### config.mk
export PLATFORM = asap7
export DESIGN_NAME = wolfram_ca_engine
export DESIGN_NICKNAME = d
export VERILOG_FILES = /design/src/rtl/wolfram_ca_engine.sv
export SDC_FILE = /design/constraint.sdc
export NUM_CORES = 1
export LEC_CHECK = 0
export ABC_AREA = 1
export BUFFER_PORTS_ARGS = -buffer_cell BUFx3_ASAP7_75t_R
export CAP_MARGIN = 0
export CORE_ASPECT_RATIO = 2
export CORE_MARGIN = 0.5
export CORE_UTILIZATION = 55
export CORNER = TC
export CTS_CLUSTER_SIZE = 14
export DETAILED_ROUTE_END_ITERATION = 16
export GPL_ROUTABILITY_DRIVEN = 0
export PLACE_DENSITY = 0.79
export SETUP_SLACK_MARGIN = 2.0
export SYNTH_ARGS = -nofsm -noshare
export SYNTH_HDL_FRONTEND = slang
export SYNTH_SLANG_ARGS = --single-unit
### constraint.sdc
# times in ps, capacitances in fF
create_clock -name clk -period 600 [get_ports clk]
set_input_delay 30 -clock clk [delete_from_list [all_inputs] [get_ports clk]]
set_output_delay 30 -clock clk [all_outputs]
set_load 0.5 [all_outputs]
### src/rtl/wolfram_ca_engine.sv
// Runtime-programmable elementary cellular automaton: WIDTH cells, radius RADIUS,
// rule truth table indexed by the neighbourhood, iterated for a requested step count.
//
// state | meaning
// IDLE  | waiting; load / rule_we / start accepted
// RUN   | one generation per clock, busy high
// DONE  | one-cycle done pulse; load / rule_we / start accepted
module wolfram_ca_engine #(
  parameter int WIDTH                     = 16,
  parameter int RADIUS                    = 1,
  parameter int RULE_W                    = 2**(2*RADIUS+1),
  parameter logic [RULE_W-1:0] DEFAULT_RULE = '0,
  parameter int CNT_W                     = 16
) (
  input  logic              clk,
  input  logic              rst_n,
  input  logic              rule_we,
  input  logic [RULE_W-1:0] rule_in,
  input  logic              load,
  input  logic [WIDTH-1:0]  load_state,
  input  logic              wrap,
  input  logic              start,
  input  logic [CNT_W-1:0]  num_steps,
  output logic              busy,
  output logic              done,
  output logic [WIDTH-1:0]  state,
  output logic [CNT_W-1:0]  steps_done
);

  localparam int N = 2*RADIUS+1;

  typedef enum logic [1:0] {IDLE, RUN, DONE} fsm_t;

  fsm_t                       fsm;
  logic [RULE_W-1:0]          rule_q;
  logic                       wrap_q;
  logic [CNT_W-1:0]           target;
  logic [RADIUS-1:0]          hi_pad;
  logic [RADIUS-1:0]          lo_pad;
  logic [WIDTH+2*RADIUS-1:0]  ext;
  logic [WIDTH-1:0]           nxt;
  logic [CNT_W-1:0]           steps_inc;

  // Pad the cell vector with RADIUS cells on each side so that cell i's
  // neighbourhood is the contiguous slice ext[i +: N], MSB = highest cell.
  assign hi_pad = wrap_q ? state[RADIUS-1:0] : '0;
  assign lo_pad = wrap_q ? state[WIDTH-1:WIDTH-RADIUS] : '0;
  assign ext    = {hi_pad, state, lo_pad};

  for (genvar i = 0; i < WIDTH; i++) begin : g_cell
    assign nxt[i] = rule_q[ext[i +: N]];
  end

  assign steps_inc = steps_done + CNT_W'(1);

  always_ff @(posedge clk) begin
    if (!rst_n) begin
      fsm        <= IDLE;
      state      <= '0;
      rule_q     <= DEFAULT_RULE;
      wrap_q     <= 1'b0;
      target     <= '0;
      steps_done <= '0;
      busy       <= 1'b0;
      done       <= 1'b0;
    end else begin
      case (fsm)
        IDLE, DONE: begin
          done <= 1'b0;
          fsm  <= IDLE;
          if (rule_we) rule_q <= rule_in;
          if (load)    state  <= load_state;
          if (start) begin
            steps_done <= '0;
            target     <= num_steps;
            wrap_q     <= wrap;
            if (num_steps == '0) begin
              fsm  <= DONE;
              done <= 1'b1;
            end else begin
              fsm  <= RUN;
              busy <= 1'b1;
            end
          end
        end
        RUN: begin
          state      <= nxt;
          steps_done <= steps_inc;
          if (steps_inc == target) begin
            fsm  <= DONE;
            busy <= 1'b0;
            done <= 1'b1;
          end
        end
        default: begin
          fsm  <= IDLE;
          busy <= 1'b0;
          done <= 1'b0;
        end
      endcase
    end
  end

endmodule
==> results.ini, run 1 <==
[setup_path]
cp-start-kind=register
reg2reg_slack_ps=255
cp_data_required_time_ps=658
reg2reg_to=steps_done[10]$_SDFFE_PN0P_
end_kind=register
crit_start=done$_SDFFE_PN0P_
crit_arrival_ps=403
crit_fanout=17
reg2reg_depth=6
crit_type=reg2reg
cp-endpoint=steps_done[10]$_SDFFE_PN0P_
timing.rr.start=done$_SDFFE_PN0P_

[floorplanning]
core.rowCount=57
die-area_um2=146
initial_utilization=0.563
die_h_um=16.6
fp.dieW_um=8.80
io_pins=80
core_area_um2=119

[yosys]
ys_seq_elements=60
avgSynthCellArea_um2=0.113
ys_seq_area_frac=0.261
synth_adder_area_share=0
synth.distinct_cells=31
async_reset_ff_frac=0
synth_warnings=1
synth-main-ff-cell=DFFHQNx1
syn-cell-area_um2=66.9
synth.net_count=639
synth_comb_area_leader=compound AO/OA/AOI/OAI gates
yosys.area_share.simple=0.234
synth_compound_area_frac=0.377
synthCells=593
synth_xor_area_frac=0.0346

[timing]
worstMarginPinSlew_ps=185
skew_ps=3.98
setup_viol=0
rsz0062_at_grt=false
fmax_mhz=2900
period_minus_slack_ps=345
finalHoldViolCount=0
final.setup.tns_ps=0
worst_hold_slack_ps=2.49
relSlewSlack=0.421
slew_violations=0
finalCritPeriodShare=0.575

[layout]
layout-drive-gt1-share=0.374
syn_to_final_growth_pct=19.1
fillCellCount=650
finalNonFillerCells=794
final_nets=721
num_antenna_cells=0

[pwr]
peakVddDrop_mv=1.92
p_sw_mw=0.122
p_comb_frac=0.282
powerDensity_nw_per_um2=5360
switching_share=0.286
power_frac_seq=0.348
p_clk_frac=0.370
internal_power_mw=0.305
p_total_mw=0.427
p_leak_nw=70.8

[drt]
firstDrtPassIters=4
vias_per_cell=7.17
route.detailed.drc=0
routedWlPerCell_um=2.16
wl_um=1710
antenna_left=0
drt_iter0_markers=113
via_count=5692

[cts]
numCtsBuffers=9
cts_tree=built
clockBufferDepth=2
clk_latency_ps=63
cts_setup_buffers=0
post_cts_resize_count=0
cts_root_buffer=BUFx4
cts.hold.buffers_added=27
htreeDepth=3
path_clk_slew_ps=23
clock-sinks=60

[place]
dp_hpwl_um=1300
dp.cells=751
port_buffers=79

[global_route]
grt_pass1_vias=5660
grt_max_degree=48
grt_pass1_wl_um=2660
grt-ovfl-total=0
track_usage=0.146

[status]
status=finished, final reports clean

[min_path]
hold_class=in2reg

[job]
cap_violations=0

-- sequential cells by signal, summed over array words and instances (netlist names) --
| signal | count |
|---|---|
| done | 1 |
| target | 16 |
| wrap_q | 1 |
| state | 16 |
| busy | 1 |
| rule_q | 8 |
| fsm | 1 |
| steps_done | 16 |
-- through the flow --
stage	setup slack, ps	util	instance area, um2
after floorplan	293	-	66.9
after global placement	267	0.627	74.5
after detailed placement	263	0.627	74.5
after CTS	262	0.670	79.7
after global routing	247	0.670	79.7
final	255	0.670	79.7
-- logic make-up after synthesis --
kind of cell / after synthesis
AO/OA/AOI/OAI: 244
AND/OR/NAND/NOR: 161
buffers and inverters: 114
flip-flops: 60
XOR/XNOR: 14
-- critical path, stage by stage, from the launching register on --
cell and delay, ps:
DFFHQNx1 76, INVx1 23, NOR2x1 52, BUFx3 52, NOR2x1 58, AO32x1 53
AND2x2 20
-- Yosys cell counts (all sizes together) (4+ instances only) --
library cell	instances	area, um2
AO21	95	8.31
INV	78	3.50
DFFHQN	60	17.5
NAND2	60	5.54
OA21	56	5.72
NOR2	46	4.32
BUF	36	2.71
AND2	29	2.71
AO32	25	2.92
OA211	22	2.57
AOI21	20	2.33
OAI21	19	2.22
XOR2	14	2.32
NAND3	8	1.28
OR3	7	0.612
AOI211	5	0.875
AND3	4	0.350
-- cells in the final DEF (no fill, tap or decap), types with 5 or more instances in the layout --
cell type / netlist / final
AOI21x1: 20 / 20
BUFx4: 0 / 9
OR3x1: 7 / 7
AO21x1: 95 / 95
INVx1: 73 / 73
AOI211x1: 5 / 5
XOR2x1: 5 / 5
NOR2x1: 41 / 41
BUFx3: 3 / 80
OA211x2: 22 / 22
NAND2x2: 5 / 5
NAND2x1: 55 / 55
AND2x2: 26 / 26
AO32x1: 25 / 25
XOR2x2: 9 / 9
DFFHQNx1: 60 / 60
NAND3x1: 8 / 8
BUFx2: 32 / 27
OAI21x1: 19 / 19
NOR2x2: 5 / 5
OA21x2: 56 / 56
-- per-layer routing --
layer	track usage	up-vias	wire, um
M1	-	2181	-
M2	0.235	2978	458
M3	0.358	432	1010
M4	0.0287	101	126
M5	0.0736	0	119
M6	0	0	0
M7	0	-	0
-- power groups by stage --
stage / combinational, mW / clock, mW / sequential (mW)
after CTS: 0.119 / 0.158 / 0.148
final: 0.120 / 0.158 / 0.149
after global routing: 0.125 / 0.162 / 0.149
after detailed placement: 0.116 / 0 / 0.153
after global placement: 0.115 / 0 / 0.153
after floorplan: 0.106 / 0 / 0.141
-- worst min-delay path by stage --
stage	from	to	cells past startpoint
finish	load_state[9]	state[9]$_SDFFE_PN0P_	4
global route	load_state[9]	state[9]$_SDFFE_PN0P_	4
CTS	load_state[9]	state[9]$_SDFFE_PN0P_	4
detailed placement	load_state[15]	state[15]$_SDFFE_PN0P_	3
global placement	load_state[15]	state[15]$_SDFFE_PN0P_	3
floorplan	load_state[15]	state[15]$_SDFFE_PN0P_	2
-- final cells by class --
| cell class | count | area [um2] | area share |
|---|---|---|---|
| Tap cell | 114 | 3.32 | 0.0417 |
| Sequential cell | 60 | 17.5 | 0.220 |
| Timing Repair Buffer | 107 | 8.97 | 0.113 |
| Inverter | 78 | 3.50 | 0.0439 |
| Clock buffer | 16 | 3.19 | 0.0401 |
| Multi-Input combinational cell | 419 | 43.2 | 0.542 |
Power figures use the tool's default switching activity.
==> run 2: changes to the inputs <==
--- a/config.mk
+++ b/config.mk
@@ -10,7 +10,7 @@
 export CAP_MARGIN = 0
 export CORE_ASPECT_RATIO = 2
 export CORE_MARGIN = 0.5
-export CORE_UTILIZATION = 55
+export CORE_UTILIZATION = 53
 export CORNER = TC
 export CTS_CLUSTER_SIZE = 14
 export DETAILED_ROUTE_END_ITERATION = 16
==> constraint.sdc (replaced) <==
# times in ps, capacitances in fF
create_clock -name clk -period 295 [get_ports clk]
set_input_delay 14.75 -clock clk [delete_from_list [all_inputs] [get_ports clk]]
set_output_delay 14.75 -clock clk [all_outputs]
set_load 0.5 [all_outputs]
==> run 2 against run 1 <==
  * The flow now finishes with violations (negative setup slack)
  * Via count rose by 6.2%
  * Non-clock buffer count grew 93
  * Setup slack worse by 270 ps
  * Flip-flop and latch count unchanged
  * Critical endpoint is now done$_SDFFE_PN0P_
  * Power grew 90%
  * Sequential share of layout area decreased by 1.8 points
  * Largest cell class unchanged
  * Global-route usage down 0.14 points
  * Die area increased by 3.4%
  * Critical path depth is 4 higher
  * Cell count grew 12%
  * Clock power grew 51%
==> results.ini, run 2 (synthesized netlist as in run 1, its figures left out) <==
[cts]
cts_root_buffer=BUFx4
htreeDepth=3
cts_tree=built
path_clk_slew_ps=23
clockBufferDepth=2
clk_latency_ps=63
numCtsBuffers=9
clock-sinks=60

[pwr]
p_leak_nw=81.4
peakVddDrop_mv=2.55
p_total_mw=0.813
powerDensity_nw_per_um2=9380

[floorplanning]
die-area_um2=151
initial_utilization=0.542
die_h_um=16.9
core_area_um2=123
fp.dieW_um=8.94
io_pins=80
core.rowCount=58

[layout]
most-common-layout-cells=131 x BUFx3, 95 x AO21x1, 72 x INVx1
fin_area_um2=86.6
fillCellCount=668
layout-drive-gt1-share=0.451
num_antenna_cells=0
final_util=0.702
largestRegisters=state: 16 flops, steps_done: 16 flops, target: 16 flops
syn_to_final_growth_pct=29.5
layout_commonest_cell=BUFx3
final_nets=814

[place]
port_buffers=79
dp_hpwl_um=1320
postPlaceCellArea_um2=79.1
dp_worst_setup_slack_ps=-11.6

[setup_path]
reg2reg_to=done$_SDFFE_PN0P_
crit_fanout=4
cp-start-kind=register
crit_type=reg2reg
end_kind=register
timing.rr.start=steps_done[4]$_SDFFE_PN0P_
cp-endpoint=done$_SDFFE_PN0P_
crit_start=steps_done[4]$_SDFFE_PN0P_
cp_data_required_time_ps=348
reg2reg_depth=10
reg2reg_slack_ps=-12
crit_arrival_ps=360

[job]
cap_violations=0

[status]
status=complete, but fails checks
violations=negative setup slack

[drt]
firstDrtPassIters=4
antenna_left=0
route.detailed.drc=0
wl_um=1730
via_count=6045
routedWlPerCell_um=1.95
drt_iter0_markers=84
vias_per_cell=6.80

[min_path]
hold_class=in2reg

[timing]
fmax_mhz=3260
skew_ps=4.37
finalHoldViolCount=0
setup_slack_ps=-11.8
rsz0062_at_grt=true
slew_violations=0
period_minus_slack_ps=307
final.setup.tns_ps=-27.6
setup_viol=3
worstMarginPinSlew_ps=142
finalCritPeriodShare=1.04
relSlewSlack=0.556

[global_route]
grt_max_degree=47
track_usage=0.145
grt_pass1_vias=6010
grt_pass1_wl_um=2720
grt-ovfl-total=0

run 2: what timing repair did:
item | CTS | global route
gates resized for setup | 2 | 1
hold buffers | 66 | 0
setup buffers | 1 | 3
endpoints found under the setup margin | 3 | 3
endpoints found under the hold margin | 39 | 0
pin swaps | 7 | 4
run 2: layer usage:
metal	track usage	vias to the layer above	routed length, um
M1	-	2364	-
M2	0.248	3176	479
M3	0.356	414	1030
M4	0.0270	91	138
M5	0.0576	0	84
M6	0	0	0
M7	0	-	0
run 2: how the worst min path moves through the flow:
stage                              start                      to  cells past startpoint
after floorplan           load_state[15]  state[15]$_SDFFE_PN0P_                      2
after global placement     load_state[0]   state[0]$_SDFFE_PN0P_                      3
after detailed placement   load_state[0]   state[0]$_SDFFE_PN0P_                      3
after CTS                  load_state[3]   state[3]$_SDFFE_PN0P_                      5
after global routing       load_state[3]   state[3]$_SDFFE_PN0P_                      5
final                      load_state[5]   state[5]$_SDFFE_PN0P_                      5
run 2: final cells by class:
type,count,area [um2],area share
clock buffers,13,2.03,0.0234
well taps,116,3.38,0.0390
inverters,78,3.51,0.0406
flip-flops and latches,60,17.5,0.202
multi-input cells,419,43.3,0.499
clock inverters,3,0.248,0.00286
repair buffers,200,16.7,0.193
run 2: report_power, final:
group          switching [mW]  total, mW  leakage [nW]  internal, mW
Sequential             0.0188      0.283          13.5         0.264
Combinational           0.138      0.291          64.8         0.153
Clock                   0.100      0.239          3.06         0.139
Total                   0.256      0.813          81.4         0.556
run 2: critical path, cell delays in order (launching register included):
cell and delay, ps:
DFFHQNx1 69, NOR2x1 31, NAND2x1 28, NOR2x2 27, AOI21x1 17, NOR2x1 18, XOR2x1 28, NOR2x1 16
NAND3x1 14, OAI21x1 24, AND2x4 23
run 2: stage by stage:
| step | hold slack, ps | instances |
|---|---|---|
| floorplan | 22.4 | 593 |
| global placement | 39.5 | 803 |
| detailed placement | 40.5 | 803 |
| CTS | 1.04 | 886 |
| global route | 0.258 | 889 |
| finish | 2.45 | 889 |
==> run 3: changes to the inputs <==
--- a/config.mk
+++ b/config.mk
@@ -5,18 +5,19 @@
 export SDC_FILE = /design/constraint.sdc
 export NUM_CORES = 1
 export LEC_CHECK = 0
-export ABC_AREA = 1
 export BUFFER_PORTS_ARGS = -buffer_cell BUFx3_ASAP7_75t_R
 export CAP_MARGIN = 0
 export CORE_ASPECT_RATIO = 2
 export CORE_MARGIN = 0.5
-export CORE_UTILIZATION = 53
+export CORE_UTILIZATION = 52
 export CORNER = TC
+export CTS_BUF_LIST = BUFx16f_ASAP7_75t_R
 export CTS_CLUSTER_SIZE = 14
 export DETAILED_ROUTE_END_ITERATION = 16
 export GPL_ROUTABILITY_DRIVEN = 0
 export PLACE_DENSITY = 0.79
 export SETUP_SLACK_MARGIN = 2.0
+export SLEW_MARGIN = 15
 export SYNTH_ARGS = -nofsm -noshare
 export SYNTH_HDL_FRONTEND = slang
 export SYNTH_SLANG_ARGS = --single-unit
==> run 3 against run 2 <==
  * The run still ends with negative setup slack unresolved
  * Clock-buffer cell count shrank 3
  * Clock skew grew 0.14 ps
  * Sequential power grew 2%
  * Critical path depth shrank 2
  * Clock power grew 59%
  * Final area shrank 6.1%
  * Power grew 14%
  * First-iteration DRC count shrank 32%
  * Flip-flop and latch count is the same
  * Cell count shrank 11%
  * Maximum frequency shrank 7.6%
  * Largest cell class unchanged
==> results.ini, run 3 <==
[cts]
path_clk_slew_ps=11
cts_tree=built
htreeDepth=3
cts_root_buffer=BUFx16f
clock-sinks=60
clockBufferDepth=2
numCtsBuffers=9
clk_latency_ps=49

[drt]
route.detailed.drc=0
wl_m4_um=150
via_count=5546
routedWlPerCell_um=1.89
drt-m2-wl_um=559
wl_m3_um=746
drt_iter0_markers=57
firstDrtPassIters=4
wl_um=1490
antenna_left=0
vias_per_cell=7.02

[layout]
finalNonFillerCells=790
layout-drive-gt1-share=0.475
final_util=0.689
layout_commonest_cell=BUFx3
fin_area_um2=81.4
most-common-layout-cells=138 x BUFx3, 81 x AO21x1, 68 x OA211x2
final_nets=717
num_antenna_cells=0
largestRegisters=state: 16 flops, steps_done: 16 flops, target: 16 flops
syn_to_final_growth_pct=29.9

[pwr]
peakVddDrop_mv=6.18
p_leak_nw=78.8
powerDensity_nw_per_um2=11400

[timing]
skew_ps=4.51
setup_viol=4
finalCritPeriodShare=1.13
rsz0062_at_grt=true
finalHoldViolCount=0
fmax_mhz=3010
setup_slack_ps=-37.0
slew_violations=0
period_minus_slack_ps=332
worstMarginPinSlew_ps=132
relSlewSlack=0.586

[floorplanning]
initial_utilization=0.531
core_area_um2=118
core.rowCount=57
fp.dieW_um=8.76
die_h_um=16.5
io_pins=80
die-area_um2=145

[setup_path]
crit_type=reg2reg
timing.rr.start=steps_done[1]$_SDFFE_PN0P_
reg2reg_slack_ps=-37
cp_data_required_time_ps=328
reg2reg_depth=8
cp-start-kind=register
crit_fanout=4
reg2reg_to=done$_SDFFE_PN0P_
end_kind=register
crit_arrival_ps=365

[yosys]
synth-main-ff-cell=DFFHQNx1
syn-cell-area_um2=62.6
synth_top_area_share=0.279
synthCells=535
yosys.area.top_type=DFFHQNx1
synth_commonest_cells=81 x AO21x1, 68 x OA211x2, 60 x DFFHQNx1
synth.net_count=581
ys_seq_area_frac=0.279
avgSynthCellArea_um2=0.117
ys_seq_elements=60
async_reset_ff_frac=0
synth.area.top_cells=DFFHQNx1 28%, OA211x2 13%, AO21x1 11%
synth.most_common_cell=AO21x1
synth.distinct_cells=26
synth_warnings=1

[global_route]
track_usage=0.129
grt-ovfl-total=0
grt_pass1_vias=5022
grt_max_degree=46
grt_pass1_wl_um=2370

[min_path]
whs_endpoint=target[13]$_SDFFE_PN0P_
hold_path_depth=2
hp-start=num_steps[13]
hold_class=in2reg

[place]
port_buffers=79
dp_worst_setup_slack_ps=-49.6
postPlaceCellArea_um2=75.0
dp_hpwl_um=1050
dp.cells=746

[status]
status=complete, but fails checks
violations=negative setup slack

[job]
cap_violations=0

-- run 3: worst max path at each step --
stage                          startpoint                 to  slack (ps)  cells after the start
2_1_floorplan  steps_done[1]$_SDFFE_PN0P_  done$_SDFFE_PN0P_         -73                      9
3_3_place_gp   steps_done[3]$_SDFFE_PN0P_  done$_SDFFE_PN0P_         -46                      8
3_5_place_dp   steps_done[3]$_SDFFE_PN0P_  done$_SDFFE_PN0P_         -50                      8
4_1_cts        steps_done[1]$_SDFFE_PN0P_  done$_SDFFE_PN0P_         -34                      8
5_1_grt        steps_done[1]$_SDFFE_PN0P_  done$_SDFFE_PN0P_         -41                      8
6_report       steps_done[1]$_SDFFE_PN0P_  done$_SDFFE_PN0P_         -37                      8
-- run 3: area by class of cell --
cell class,count,area (um2)
Clock buffer,10,3.21
Clock inverter,6,1.05
Fill cell,662,36.7
Inverter,49,2.14
Multi-Input combinational cell,386,39.9
Sequential cell,60,17.5
Tap cell,114,3.32
Timing Repair Buffer,165,14.3
-- run 3: metrics by stage --
step	setup TNS, ps	hold WS (ps)	power, mW
detailed placement	-130	49.3	0.546
global placement	-119	49.0	0.544
floorplan	-189	34.2	0.491
global route	-109	0.869	0.953
finish	-92.7	1.93	0.930
CTS	-82.7	0.0788	0.928
-- run 3: critical path, stage by stage (launching register included) --
cell      delay (ps)
DFFHQNx1          52
OR4x1             45
BUFx3             24
OR2x2             27
OR3x1             33
XNOR2x2           28
OR5x1             54
OR4x1             42
AOI21x1           13
-- run 3: repair_timing --
action | CTS | global route
setup buffers | 3 | 1
hold buffers | 15 | 9
endpoints found under the setup margin | 5 | 5
hold endpoints to repair | 15 | 9
pin swaps | 10 | 2
resized for setup | 1 | 0
-- run 3: per-layer routing --
metal | up-vias | GRT usage | part of all wire
M7 | - | 0 | 0
M6 | 0 | 0 | 0
M5 | 0 | 0.0303 | 0.023
M4 | 49 | 0.0254 | 0.10
M3 | 370 | 0.264 | 0.50
M2 | 2952 | 0.307 | 0.37
M1 | 2175 | - | -
-- run 3: cells by family after synthesis --
family | Yosys count | share of synthesized area
AO/OA/AOI/OAI | 209 | 0.358
buffers and inverters | 89 | 0.0843
XOR/XNOR | 22 | 0.0563
flip-flops | 60 | 0.279
AND/OR/NAND/NOR | 155 | 0.222
-- run 3: power breakdown --
| part | total (mW) | switching, mW | internal [mW] |
|---|---|---|---|
| Combinational | 0.260 | 0.116 | 0.145 |
| Clock | 0.381 | 0.136 | 0.245 |
| Sequential | 0.289 | 0.0218 | 0.267 |
| Total | 0.930 | 0.274 | 0.657 |
